[src/rtl/m_rst_seq.sv]
// Reset sequencer: merges switch, watchdog and soft reset sources, holds and then
// releases the downstream reset stages in order, and services the watchdog while running.
module m_rst_seq #(
    parameter int N_STG     = 3,
    parameter int HOLD_CYC  = 16,
    parameter int STAGE_DLY = 8,
    parameter int KICK_PER  = 100,
    parameter int CNT_W     = 8
) (
    input  logic             clk,
    input  logic             rst_n,
    input  logic             sw_rst_n,
    input  logic             wdt_rst_n,
    input  logic             soft_rst_req,
    input  logic             kick_en,
    input  logic             cause_clr,
    output logic             wdi,
    output logic [N_STG-1:0] stg_rst_n,
    output logic             seq_done,
    output logic [2:0]       rst_cause,
    output logic [CNT_W-1:0] wdt_cnt
);

    localparam int HOLD_W = $clog2(HOLD_CYC + 1);
    localparam int DLY_W  = $clog2(STAGE_DLY + 1);
    localparam int KICK_W = $clog2(KICK_PER);

    typedef enum logic [1:0] {
        S_HOLD,
        S_RELEASE,
        S_RUN
    } state_t;

    state_t             state, state_nx;
    logic [HOLD_W-1:0]  hold_cnt, hold_nx;
    logic [DLY_W-1:0]   dly_cnt, dly_nx;
    logic [KICK_W-1:0]  kick_cnt, kick_nx;
    logic [N_STG-1:0]   stg_nx;
    logic               done_nx;
    logic               wdi_nx;
    logic [2:0]         cause_nx;
    logic [CNT_W-1:0]   wdt_cnt_nx;

    logic sw_meta, sw_sync, sw_prev;
    logic wdt_meta, wdt_sync, wdt_prev;
    logic src_any, sw_fall, wdt_fall;

    // Synchroniser and edge-history flops idle high so a reset release is never
    // mistaken for a fresh source assertion.
    always_ff @(posedge clk or negedge rst_n) begin
        if (!rst_n) begin
            sw_meta  <= 1'b1;
            sw_sync  <= 1'b1;
            sw_prev  <= 1'b1;
            wdt_meta <= 1'b1;
            wdt_sync <= 1'b1;
            wdt_prev <= 1'b1;
        end else begin
            // NOTE: non-blocking assignments let every flop sample the pre-edge value,
            // which is what makes this a two-stage shift rather than a single wire.
            sw_meta  <= sw_rst_n;
            sw_sync  <= sw_meta;
            sw_prev  <= sw_sync;
            wdt_meta <= wdt_rst_n;
            wdt_sync <= wdt_meta;
            wdt_prev <= wdt_sync;
        end
    end

    assign src_any  = ~sw_sync | ~wdt_sync | soft_rst_req;
    assign sw_fall  = sw_prev & ~sw_sync;
    assign wdt_fall = wdt_prev & ~wdt_sync;

    always_comb begin
        // NOTE: every output of this block gets a default first so no path infers a latch.
        state_nx = state;
        hold_nx  = hold_cnt;
        dly_nx   = dly_cnt;
        kick_nx  = kick_cnt;
        stg_nx   = stg_rst_n;
        done_nx  = seq_done;
        wdi_nx   = wdi;

        if (src_any) begin
            state_nx = S_HOLD;
            hold_nx  = HOLD_W'(HOLD_CYC);
            stg_nx   = '0;
            done_nx  = 1'b0;
            wdi_nx   = 1'b0;
            kick_nx  = '0;
        end else begin
            unique case (state)
                S_HOLD: begin
                    if (hold_cnt == '0) begin
                        stg_nx = N_STG'(1);
                        dly_nx = DLY_W'(STAGE_DLY - 1);
                        if (&stg_nx) begin
                            state_nx = S_RUN;
                            done_nx  = 1'b1;
                            kick_nx  = '0;
                        end else begin
                            state_nx = S_RELEASE;
                        end
                    end else begin
                        hold_nx = hold_cnt - 1'b1;
                    end
                end
                S_RELEASE: begin
                    if (dly_cnt == '0) begin
                        // Thermometer shift: the next stage up joins the released set.
                        stg_nx = (stg_rst_n << 1) | N_STG'(1);
                        dly_nx = DLY_W'(STAGE_DLY - 1);
                        if (&stg_nx) begin
                            state_nx = S_RUN;
                            done_nx  = 1'b1;
                            kick_nx  = '0;
                        end
                    end else begin
                        dly_nx = dly_cnt - 1'b1;
                    end
                end
                S_RUN: begin
                    if (kick_en) begin
                        if (kick_cnt == KICK_W'(KICK_PER - 1)) begin
                            kick_nx = '0;
                            wdi_nx  = ~wdi;
                        end else begin
                            kick_nx = kick_cnt + 1'b1;
                        end
                    end else begin
                        kick_nx = '0;
                    end
                end
                default: state_nx = S_HOLD;
            endcase
        end
    end

    // A clear and a new cause on the same edge: the new cause survives.
    assign cause_nx   = (cause_clr ? 3'b000 : rst_cause) | {wdt_fall, sw_fall, soft_rst_req};
    assign wdt_cnt_nx = (wdt_fall && (wdt_cnt != '1)) ? wdt_cnt + 1'b1 : wdt_cnt;

    always_ff @(posedge clk or negedge rst_n) begin
        if (!rst_n) begin
            state     <= S_HOLD;
            hold_cnt  <= HOLD_W'(HOLD_CYC);
            dly_cnt   <= '0;
            kick_cnt  <= '0;
            stg_rst_n <= '0;
            seq_done  <= 1'b0;
            wdi       <= 1'b0;
            rst_cause <= 3'b000;
            wdt_cnt   <= '0;
        end else begin
            state     <= state_nx;
            hold_cnt  <= hold_nx;
            dly_cnt   <= dly_nx;
            kick_cnt  <= kick_nx;
            stg_rst_n <= stg_nx;
            seq_done  <= done_nx;
            wdi       <= wdi_nx;
            rst_cause <= cause_nx;
            wdt_cnt   <= wdt_cnt_nx;
        end
    end

endmodule

[config.mk]
export PLATFORM = ihp-sg13g2
export DESIGN_NAME = m_rst_seq
export DESIGN_NICKNAME = d
export VERILOG_FILES = /design/src/rtl/m_rst_seq.sv
export SDC_FILE = /design/constraint.sdc
export NUM_CORES = 1
export LEC_CHECK = 0
export BUFFER_PORTS_ARGS = -buffer_cell sg13g2_buf_2
export CAP_MARGIN = 15
export CORE_MARGIN = 24
export CORE_UTILIZATION = 58
export CTS_CLUSTER_SIZE = 6
export DETAILED_ROUTE_END_ITERATION = 10
export PLACE_DENSITY = 0.9
export SETUP_SLACK_MARGIN = 0.02
export SLEW_MARGIN = 10
export SYNTH_ARGS = -nofsm -noshare
export SYNTH_HDL_FRONTEND = slang
export SYNTH_SLANG_ARGS = --single-unit
[constraint.sdc]
create_clock -name clk -period 3.3 [get_ports clk]
set_input_delay 0.99 -clock clk [delete_from_list [all_inputs] [get_ports clk]]
set_output_delay 0.99 -clock clk [all_outputs]
set_load 0.02 [all_outputs]
* Yosys cells after proc, flatten, opt, wreduce, memory -nomap -nowiden
Cells that the tools add are included.
** Word-level totals
- Output and inout port bits :: 16
- Flip-flop bits (word level) :: 40
- Input bits :: 7
- Logic and storage cells :: 90
** Cells by class
- Reductions and logical operators :: 22
- Muxes and demuxes :: 30
- Add/sub/neg operators :: 4
- Bitwise operators :: 9
- Equality and inequality tests :: 10
** Operators with widths (count)
- $mux W7 :: 5
- $reduce_bool A2 Y1 :: 8
- $mux W5 :: 3
- $reduce_and A3 Y1 :: 5
- $pmux W7 S2 :: 1
- $mux W3 :: 4
- $ne A3 B3 Y1 const B :: 3
- $add A8 B1 Y8 const B :: 1
- $mux W1 :: 8
- $mux W2 :: 4
- $mux W4 :: 2
- $ne A8 B8 Y1 const B :: 1
- $pmux W4 S2 :: 1
- $add A7 B1 Y7 const B :: 1
- $eq A7 B7 Y1 const B :: 1
- $ne A2 B2 Y1 const B :: 3
- $pmux W2 S3 :: 1
- $pmux W3 S2 :: 1
- $reduce_bool A3 Y1 :: 2
- $logic_not A5 Y1 :: 1
- $sub A5 B1 Y5 const B :: 1
- $logic_not A4 Y1 :: 1
- $not A1 Y1 :: 4
- $reduce_and A2 Y1 :: 2
- 9 further kinds :: 11

* Logic depth before layout (Yosys ltp)
Gate-level depths: netlist of the first run.
- Depth in word-level cells :: 5
- Mapped depth :: 5

* Worst setup path before layout of the first run
Ideal clock, no wire load.
- Kind :: input-to-reg
- Start :: in soft_rst_req
- End :: reg kick_cnt[0]
- Slack :: 1.579 ns
- Data arrival time :: 1.604 ns
- Stages :: 5
- Library setup time :: 0.117 ns
- Path buffers :: 1
- Path through :: or3_1 -> buf_2 -> nor2b_1 -> and2_1 -> a21o_1
** On the way
- Longest elaborated chain between the ends :: 3
- Elaborated cells between the ends (all ways) :: 6
- Classes of those cells :: eq/ne: 2; mux: 1; bitwise: 1; reduce/logical: 2
** RTL lines
- start, declared :: RTL line 14 : input logic soft_rst_req,
- $or A1 B1 Y1 * :: RTL line 70 : assign src_any = ~sw_sync | ~wdt_sync | soft_rst_req;
- $ne A3 B3 Y1 (no source line) or $reduce_bool A3 Y1 (tied branches)
- $reduce_and A3 Y1 (no source line)
- end signal, assigned :: RTL line 158 : kick_cnt <= kick_nx;
- end, declared :: RTL line 37 : logic [KICK_W-1:0] kick_cnt, kick_nx;
Mark *: on every way between the ends. The rest lies on a longest branch, timed or not.
A chain may end at the register's enable or synchronous reset.

* Final worst setup path of the first run
- Start :: in soft_rst_req
- End :: reg kick_cnt[3]
The elaborated chain is that of the path after synthesis.

==> impl_metrics.yaml, run 1 <==
outcome:
  status: "complete, no violations"
final_layout:
  layout_commonest_cell: "dfrbpq_1"
  fin_nets: 226
  final_cell_mix: "dfrbpq_1, buf_2, a21oi_1"
  syn_to_final_growth_pct: 9.25
  drive_above_1_share_pct: 16.1
  n_antenna_cell: 0
cts:
  cts_setup_buffers: 0
  holdBufCountCts: 0
  cts.sinks: 40
  cts-buffers-inserted: 9
  cts_root_buffer: "buf_4"
  cts_tree: "done"
  cts-resized-gates: 0
  clk_path_buf_depth: 2
  htreeDepth: 3
  clk_pin_slew_ns: 0.04
  clock_latency_ns: 0.22
yosys:
  synth_area_leaders: "dfrbpq_1, a21oi_1, nand3_1, o21ai_1, inv_1"
  yosys_register_bits: 40
  synth_top_area_cell: "dfrbpq_1"
  syn_nets: 190
  syn_inst: 183
  synthesis.area_mm2: 0.00335
  synth_cell_types: 30
  yosysSeqAreaShare_pct: 58.4
  ys_warn_count: 1
  avgSynthCellArea_um2: 18.3
  synth_top_area_share_pct: 58.4
routing:
  wl_metal2_um: 2840
  dr.pass1.iters: 4
  via_count: 1373
  metal4WireLength_um: 52
  wirelength_um: 5170
  antenna_left: 0
  wl_per_cell_um: 23.8
  wl_metal3_um: 2270
  viasPerCell: 6.33
  drc: 0
  drt_iter0_drc: 57
worst_setup_path:
  cp_cell_sequence: "buf_2, or3_1, nor2b_1, and2_1, a21o_1"
  slowest_stage: "nor2b_1"
  r2r_slack_ns: 1.96
  cpLargestDelayFamily: "simple AND/OR/NAND/NOR gates"
  worst-path-buf-inv: 1
  critical_path_arrival_ns: 1.80
  crit_required_ns: 3.40
  startpoint_type: "primary input"
  endpoint_kind: "flop"
  regToRegEndpoint: "kick_cnt[3]$_DFFE_PN0P_"
  worstPathMaxFanout: 6
  cp_slowest_stage_delay_ns: 0.26
  reg2reg_depth: 4
  crit_type: "in2reg"
  r2r_start: "dly_cnt[0]$_DFFE_PN0P_"
power_and_ir_drop:
  power.leakage_nw: 132
  p_clk_share_pct: 19.3
  power_mw: 1.03
  p_switching_uw: 181
  p_comb_share_pct: 9.3
  sw_frac_of_total_pct: 17.6
  power_density_mw_per_mm2: 280
  p_int_uw: 845
  ir_drop_uv: 1840
  p_seq_share_pct: 71.4
die:
  dieArea_mm2: 0.0154
  row_count: 19
  nWellTaps: 0
  dieWidth_um: 124
  pin_count: 23
  core_mm2: 0.00545
  die_h_um: 124
  start_util_pct: 61.6
sta:
  layout_min_cycle_time_ns: 1.69
  period_share_pct: 51.3
  max_freq_mhz: 591
  setup_viol: 0
  slew_headroom_pct: 80.1
  fin_setup_tns_ns: 0
  fanout_violations: 0
  finClkSkew_ns: 0.00417
  final_max_slew_viol_count: 0
  max_slew.worst_pin.slew_ns: 0.499
  hold_slack_ns: 0.196
  rsz0062_at_grt: "false"
  hold_viol_final: 0
hold_path:
  hp-class: "reg2reg"
  holdPathEnd: "sw_sync$_DFF_PN1_"
  min-delay-start: "sw_meta$_DFF_PN1_"
  hold_depth: 0
place:
  dp_hpwl_um: 3960
  gp_congestion: 0.510
  port_buffers: 22
grt:
  grt_pass1_vias: 1402
  grt_remaining_overflow: 0
  grt_pass1_wl_um: 8480
  grt_max_degree: 9
  grt.total_usage_pct: 4.83
  antenna_found_initial: 0
job:
  cap_violations: 0
==> routing by layer <==
layer	vias to the layer above	global-route usage [%]	part of all wire (%)
Metal1	739	-	-
Metal2	612	12.4	55
Metal3	22	7.46	44
Metal4	0	0	1.0
Metal5	-	0	0
==> metrics by stage <==
stage	setup WS, ns	area [µm²]	std cells	util (%)
final	1.61	3670	217	67.3
after global routing	1.57	3670	217	67.3
after CTS	1.63	3670	217	67.3
after detailed placement	1.41	3530	208	64.9
after global placement	1.40	3530	208	64.9
after floorplan	1.58	3350	183	-
==> cells by family after synthesis <==
| kind of cell | after synthesis | synth area share, % |
|---|---|---|
| AOI/OAI and AO/OA | 40 | 11.7 |
| xor gates and xnor gates | 5 | 2.16 |
| buffers and inverters | 21 | 4.92 |
| DFF | 40 | 58.4 |
| muxes | 3 | 1.62 |
| and+or+nand+nor | 74 | 21.2 |
==> Yosys cell counts <==
cell and n:
xor2_1 3, xnor2_1 2, and3_1 1, nor2_1 10
inv_1 16, nor2b_1 5, or4_1 3, dfrbpq_1 40
nor4_1 2, nor2_2 1, a22oi_1 4, or3_1 2
nand3b_1 2, buf_2 2, nand2b_1 3, nand3_1 15
nand2b_2 1, nand4_1 4, a21oi_1 18, and4_1 2
nand2_1 10, mux2_1 3, o21ai_1 12, or3_2 1
a21o_1 6, and2_1 3, buf_1 2, nor3_2 1
buf_16 1, nor3_1 8
==> worst max path at each step <==
stage | endpoint | cells past startpoint | from
3_5_place_dp | hold_cnt[3]$_DFFE_PN0P_ | 6 | soft_rst_req
2_1_floorplan | kick_cnt[0]$_DFFE_PN0P_ | 5 | soft_rst_req
4_1_cts | kick_cnt[3]$_DFFE_PN0P_ | 5 | soft_rst_req
5_1_grt | kick_cnt[3]$_DFFE_PN0P_ | 5 | soft_rst_req
3_3_place_gp | kick_cnt[6]$_DFFE_PN0P_ | 5 | kick_en
6_report | kick_cnt[3]$_DFFE_PN0P_ | 5 | soft_rst_req
==> flip-flops by register name, indices dropped and copies added, names as in the netlist <==
name and flops:
sw_meta 1, wdt_cnt 8, stg_rst_n 3, kick_cnt 7
hold_cnt 5, sw_sync 1, wdi 1, rst_cause 3
sw_prev 1, wdt_meta 1, dly_cnt 4, seq_done 1
wdt_prev 1, wdt_sync 1, state 2
==> final cells by class <==
type,count,area [µm²]
clock buffers,9,131
fillers,250,1780
inverters,16,87.1
multi-input cells,122,1230
flip-flops and latches,40,1960
repair buffers,30,258
==> power by group through the flow <==
stage / Sequential [mW] / Clock (mW) / Combinational [mW]
4_1_cts: 0.732 / 0.203 / 0.0977
6_report: 0.732 / 0.198 / 0.0955
5_1_grt: 0.736 / 0.222 / 0.106
3_5_place_dp: 0.739 / 0 / 0.0974
3_3_place_gp: 0.738 / 0 / 0.0947
2_1_floorplan: 0.750 / 0 / 0.0397
==> worst reg2reg max path: stages (launching register included) <==
cell and delay, ns:
dfrbpq_1 0.22, nor2_1 0.22, nand4_1 0.49, and2_1 0.19, a21o_1 0.12
(Power assumes the default switching activity.)
==> run 2, diff against run 1 <==
--- a/config.mk
+++ b/config.mk
@@ -5,13 +5,14 @@
 export SDC_FILE = /design/constraint.sdc
 export NUM_CORES = 1
 export LEC_CHECK = 0
+export ABC_AREA = 1
 export BUFFER_PORTS_ARGS = -buffer_cell sg13g2_buf_2
 export CAP_MARGIN = 15
 export CORE_MARGIN = 24
-export CORE_UTILIZATION = 58
+export CORE_UTILIZATION = 52
 export CTS_CLUSTER_SIZE = 6
 export DETAILED_ROUTE_END_ITERATION = 10
-export PLACE_DENSITY = 0.9
+export PLACE_DENSITY = 0.85
 export SETUP_SLACK_MARGIN = 0.02
 export SLEW_MARGIN = 10
 export SYNTH_ARGS = -nofsm -noshare
==> constraint.sdc (replaced) <==
create_clock -name clk -period 1.4 [get_ports clk]
set_input_delay 0.42 -clock clk [delete_from_list [all_inputs] [get_ports clk]]
set_output_delay 0.42 -clock clk [all_outputs]
set_load 0.02 [all_outputs]
==> run 2 against run 1 <==
Effect of this change: clock power grew 140%; total power grew 140%; critical endpoint unchanged; combinational power grew 150%; utilization shrank 7.2 points; largest cell class unchanged; clock-buffer cell count is the same; area after synthesis grew 5.9%; global-route usage shrank 0.22 points.
==> impl_metrics.yaml, run 2 <==
routing:
  wl_metal2_um: 3050
  metal4WireLength_um: 31
  via_count: 1496
  wl_per_cell_um: 20.6
  wirelength_um: 5450
  antenna_left: 0
  drt_iter0_drc: 58
  viasPerCell: 5.67
  dr.pass1.iters: 4
  drc: 0
  wl_metal3_um: 2370
die:
  dieArea_mm2: 0.0171
  start_util_pct: 54.2
  die_h_um: 131
  core_mm2: 0.00655
  dieWidth_um: 131
  nWellTaps: 0
  row_count: 21
  pin_count: 23
cts:
  cts_root_buffer: "buf_4"
  clock_latency_ns: 0.23
  clk_pin_slew_ns: 0.04
  cts-resized-gates: 0
  holdBufCountCts: 0
  cts_setup_buffers: 0
  cts.sinks: 40
  clk_path_buf_depth: 2
  htreeDepth: 3
  cts_tree: "done"
  cts-buffers-inserted: 9
final_layout:
  register_area_mm2: 0.00196
  utilization_pct: 60.1
  multi_input_area_mm2: 0.00140
  syn_to_final_growth_pct: 10.8
  drive_above_1_share_pct: 19.3
  n_antenna_cell: 0
  final_cell_mix: "nand2_1, dfrbpq_1, inv_1"
  largest_register_ffs: 8
  nFillCells: 367
  layout_commonest_cell: "nand2_1"
  regMostFlops: "wdt_cnt"
  reg_top3: "wdt_cnt (8), kick_cnt (7), hold_cnt (5)"
  fin_nets: 273
yosys:
  ys_warn_count: 1
  synthesis.area_mm2: 0.00355
  synth_area_leaders: "dfrbpq_1, nand2_1, nand3_1, inv_1, o21ai_1"
  synth_common_cells: "nand2_1, dfrbpq_1, inv_1, nand3_1, o21ai_1"
  syn_inst: 224
  synth_most_common_cell: "nand2_1"
  synth_top_area_share_pct: 55.1
  synth_top_area_cell: "dfrbpq_1"
  yosys_register_bits: 40
  avgSynthCellArea_um2: 15.9
  synth_cell_types: 23
  yosysSeqAreaShare_pct: 55.1
  syn_nets: 231
  synth_ff_type: "dfrbpq_1"
sta:
  fin_setup_tns_ns: 0
  max_slew.worst_pin.slew_ns: 0.242
  final_max_slew_viol_count: 0
  hold_viol_final: 0
  period_share_pct: 80.5
  slew_headroom_pct: 90.4
  setup_viol: 0
  fanout_violations: 0
  layout_min_cycle_time_ns: 1.13
  finClkSkew_ns: 0.00702
  rsz0062_at_grt: "false"
  max_freq_mhz: 887
worst_setup_path:
  critical_path_arrival_ns: 1.22
  crit_type: "in2reg"
  crit_required_ns: 1.50
  reg2reg_depth: 7
  endpoint_kind: "flop"
  worstPathMaxFanout: 8
  startpoint_type: "primary input"
power_and_ir_drop:
  power.leakage_nw: 177
  ir_drop_uv: 8090
  power_mw: 2.44
  power_density_mw_per_mm2: 619
hold_path:
  hp-class: "reg2reg"
  hold_depth: 0
place:
  dp_hpwl_um: 4230
  port_buffers: 22
  gp_congestion: 0.503
grt:
  grt_max_degree: 9
  grt.total_usage_pct: 4.61
  grt_pass1_wl_um: 9080
  antenna_found_initial: 0
  grt_pass1_vias: 1521
  grt_remaining_overflow: 0
outcome:
  status: "complete, no violations"
job:
  cap_violations: 0
==> run 2: cell types whose count changed after synthesis, sizes merged, moves of 5 or more <==
cell	delta
nand2	+51
xnor2	+6
a21oi	-12
a21o	-5
inv	+12
==> run 2: through the flow <==
step                setup WS [ns]  area, µm²  std cells  hold slack (ns)
finish                      0.273       3940        264            0.196
global route                0.183       3940        264            0.205
CTS                         0.283       3940        264            0.197
detailed placement         0.0468       3810        255            0.186
global placement           0.0965       3810        255            0.188
floorplan                   0.337       3550        224            0.184
==> run 2: cell type report <==
type                    count  share of cell area, %
clock buffers               9                   3.32
inverters                  28                   4.24
multi-input cells         154                   35.5
flip-flops and latches     40                   49.8
repair buffers             33                   7.14
==> run 2: cells by family (layout without fill, tap and decap cells) <==
family | after synthesis | count (layout) | share of synthesized area (%)
AO/OA/AOI/OAI | 20 | 20 | 5.21
XOR/XNOR | 11 | 11 | 4.49
buffers and inverters | 30 | 70 | 5.51
flip-flops | 40 | 40 | 55.1
AND/OR/NAND/NOR | 123 | 123 | 29.7
==> run 2: critical path: stages <==
cell     delay (ns)
buf_2          0.08
inv_4          0.03
nand3_1        0.20
nor2_2         0.14
nand2_2        0.14
nand2_2        0.10
nand2_1        0.07
o21ai_1        0.04
==> run 2: path summary, 6_finish.rpt <==
kind                       slack (ns)              startpoint                 endpoint
hold / removal                   0.20       sw_meta$_DFF_PN1_        sw_sync$_DFF_PN1_
min in group asynchronous        0.40                   rst_n       wdt_meta$_DFF_PN1_
hold reg to reg                  0.20       sw_meta$_DFF_PN1_        sw_sync$_DFF_PN1_
setup / recovery                 0.27            soft_rst_req  kick_cnt[3]$_DFFE_PN0P_
setup reg to reg                 0.30  wdt_cnt[0]$_DFFE_PN0P_   wdt_cnt[0]$_DFFE_PN0P_
max in group asynchronous        0.62                   rst_n   dly_cnt[0]$_DFFE_PN0P_
==> run 2: metal layers <==
metal,share of wire [%],vias up,track usage (%)
Metal1,-,831,-
Metal2,56,655,11.5
Metal3,43,10,7.35
Metal4,0.57,0,0
Metal5,0,-,0
==> run 2: power by group <==
part           internal (mW)  switching [mW]  total, mW
logic                 0.0992           0.136      0.235
clock network          0.235           0.245      0.480
registers               1.66          0.0624       1.72
==> run 3, diff against run 2 <==
==> constraint.sdc (replaced) <==
create_clock -name clk -period 0.95 [get_ports clk]
set_input_delay 0.285 -clock clk [delete_from_list [all_inputs] [get_ports clk]]
set_output_delay 0.285 -clock clk [all_outputs]
set_load 0.02 [all_outputs]
==> run 3 against run 2 <==
Effect of this change: the run now ends with setup timing unresolved; sequential power grew 47%; sequential share of layout area decreased by 6.9 points; design area increased by 17%; routed wire length is 19% higher; worst hold slack got worse by 0.030 ns; clock power rose by 68%; cell count up 23%; register-to-register slack got worse by 0.33 ns; via count increased by 15%; largest cell class unchanged.
==> impl_metrics.yaml, run 3 (synthesis gave the netlist of run 2 again) <==
sta:
  layout_min_cycle_time_ns: 0.980
  max_slew.worst_pin.slew_ns: 0.224
  period_share_pct: 103
  slew_headroom_pct: 91.1
  finClkSkew_ns: 0.00436
  final_max_slew_viol_count: 0
  fanout_violations: 0
  rsz0062_at_grt: "true"
  max_freq_mhz: 1020
  setup_viol: 7
  hold_viol_final: 0
  setup_ws_ns: -0.0299
worst_setup_path:
  worstPathMaxFanout: 7
  startpoint_type: "flop"
  crit_type: "reg2reg"
  slowest_stage: "dfrbpq_2"
  cp_cell_sequence: "inv_4, nand3_1, buf_4, nor2_2, nand2_2, nand2_2, a21o_1"
  critical_path_arrival_ns: 1.09
  cp_slowest_stage_delay_ns: 0.20
  crit_required_ns: 1.06
  r2r_slack_ns: -0.03
  endpoint_kind: "flop"
  cpMostUsedCell: "nand2_2"
routing:
  drc: 0
  dr.pass1.iters: 4
  wirelength_um: 6490
  drt_iter0_drc: 123
  viasPerCell: 5.30
  wl_metal2_um: 3900
  metal4WireLength_um: 152
  wl_metal3_um: 2440
  via_count: 1721
  antenna_left: 0
  wl_per_cell_um: 20.0
final_layout:
  layout_commonest_cell: "buf_1"
  regMostFlops: "wdt_cnt"
  largest_register_ffs: 8
  reg_top3: "wdt_cnt (8), kick_cnt (7), hold_cnt (5)"
  syn_to_final_growth_pct: 30.1
  utilization_pct: 70.6
  fin_nets: 327
  final_cell_area_mm2: 0.00462
  final_cell_mix: "buf_1, nand2_1, dfrbpq_1"
  drive_above_1_share_pct: 32.3
  n_antenna_cell: 0
  layoutNonFillerInstCount: 325
outcome:
  violations: "setup timing"
  status: "complete, but fails checks"
die:
  die_h_um: 131
  row_count: 21
  start_util_pct: 54.2
  nWellTaps: 0
  dieWidth_um: 131
  pin_count: 23
  core_mm2: 0.00655
  dieArea_mm2: 0.0171
place:
  gp_congestion: 0.492
  port_buffers: 22
  place_inst: 285
  preCtsSetupSlack_ns: -0.173
  dp_hpwl_um: 4660
  dpl_cell_area_mm2: 0.00404
cts:
  cts_root_buffer: "buf_4"
  cts-buffers-inserted: 9
  cts_tree: "done"
  htreeDepth: 3
  holdBufCountCts: 0
  cts.sinks: 40
  clk_path_buf_depth: 2
  clk_pin_slew_ns: 0.04
  clock_latency_ns: 0.23
grt:
  grt_max_degree: 9
  grt_pass1_vias: 1686
  antenna_found_initial: 0
  grt_remaining_overflow: 0
  grt_pass1_wl_um: 9980
  grt.total_usage_pct: 5.09
power_and_ir_drop:
  power_mw: 3.87
  ir_drop_uv: 9060
  power.leakage_nw: 148
  power_density_mw_per_mm2: 836
hold_path:
  hp-class: "in2reg"
job:
  cap_violations: 0
==> run 3: cell count changes in the layout (fill, tap and decap cells not counted), sizes merged <==
cell / previous run / this run
buf: 42 / 103
==> run 3: what timing repair did <==
item / in CTS / in global routing
setup endpoints to repair: 25 / 33
gates cloned: 0 / 0
setup buffers: 6 / 18
gates resized for setup: 15 / 41
pin swaps: 6 / 19
==> run 3: stage by stage <==
step	TNS, ns	hold WS (ns)
final	-0.0903	0.166
after global routing	-0.943	0.137
after CTS	-0.00683	0.154
after detailed placement	-2.39	0.186
after global placement	-2.11	0.184
after floorplan	0	0.184
==> run 3: critical path, delay by kind of cell, from the launching register on <==
kind,cells,cell delay [ns]
AO/OA/AOI/OAI,1,0.13
flip-flops,1,0.20
buffers and inverters,2,0.14
AND/OR/NAND/NOR,4,0.40
==> run 3: power by group <==
part | total (mW) | switching [mW] | internal, mW
clock network | 0.808 | 0.379 | 0.430
registers | 2.52 | 0.0655 | 2.46
logic | 0.535 | 0.282 | 0.254
total | 3.87 | 0.726 | 3.14
==> run 3: area by class of cell <==
class,instances,area [µm²]
flip-flops and latches,40,1980
fillers,317,1930
multi-input cells,154,1500
repair buffers,87,784
clock buffers,16,181
inverters,28,174
==> run 3: final timing paths <==
path | startpoint | end | cells past startpoint
worst max-delay path | wdt_sync$_DFF_PN1_ | kick_cnt[2]$_DFFE_PN0P_ | 7
worst min-delay path | wdt_rst_n | wdt_meta$_DFF_PN1_ | 2
worst max register to register | wdt_sync$_DFF_PN1_ | kick_cnt[2]$_DFFE_PN0P_ | 7
worst min register to register | sw_meta$_DFF_PN1_ | sw_sync$_DFF_PN1_ | 0
max in group asynchronous | rst_n | wdt_cnt[1]$_DFFE_PN0P_ | 2
min in group asynchronous | rst_n | stg_rst_n[0]$_DFFE_PN0P_ | 1
==> run 3: per-layer routing <==
layer	share of wire, %	global-route usage [%]
Metal2	60	13.4
Metal3	38	7.51
Metal4	2.3	0.186
Metal5	0	0
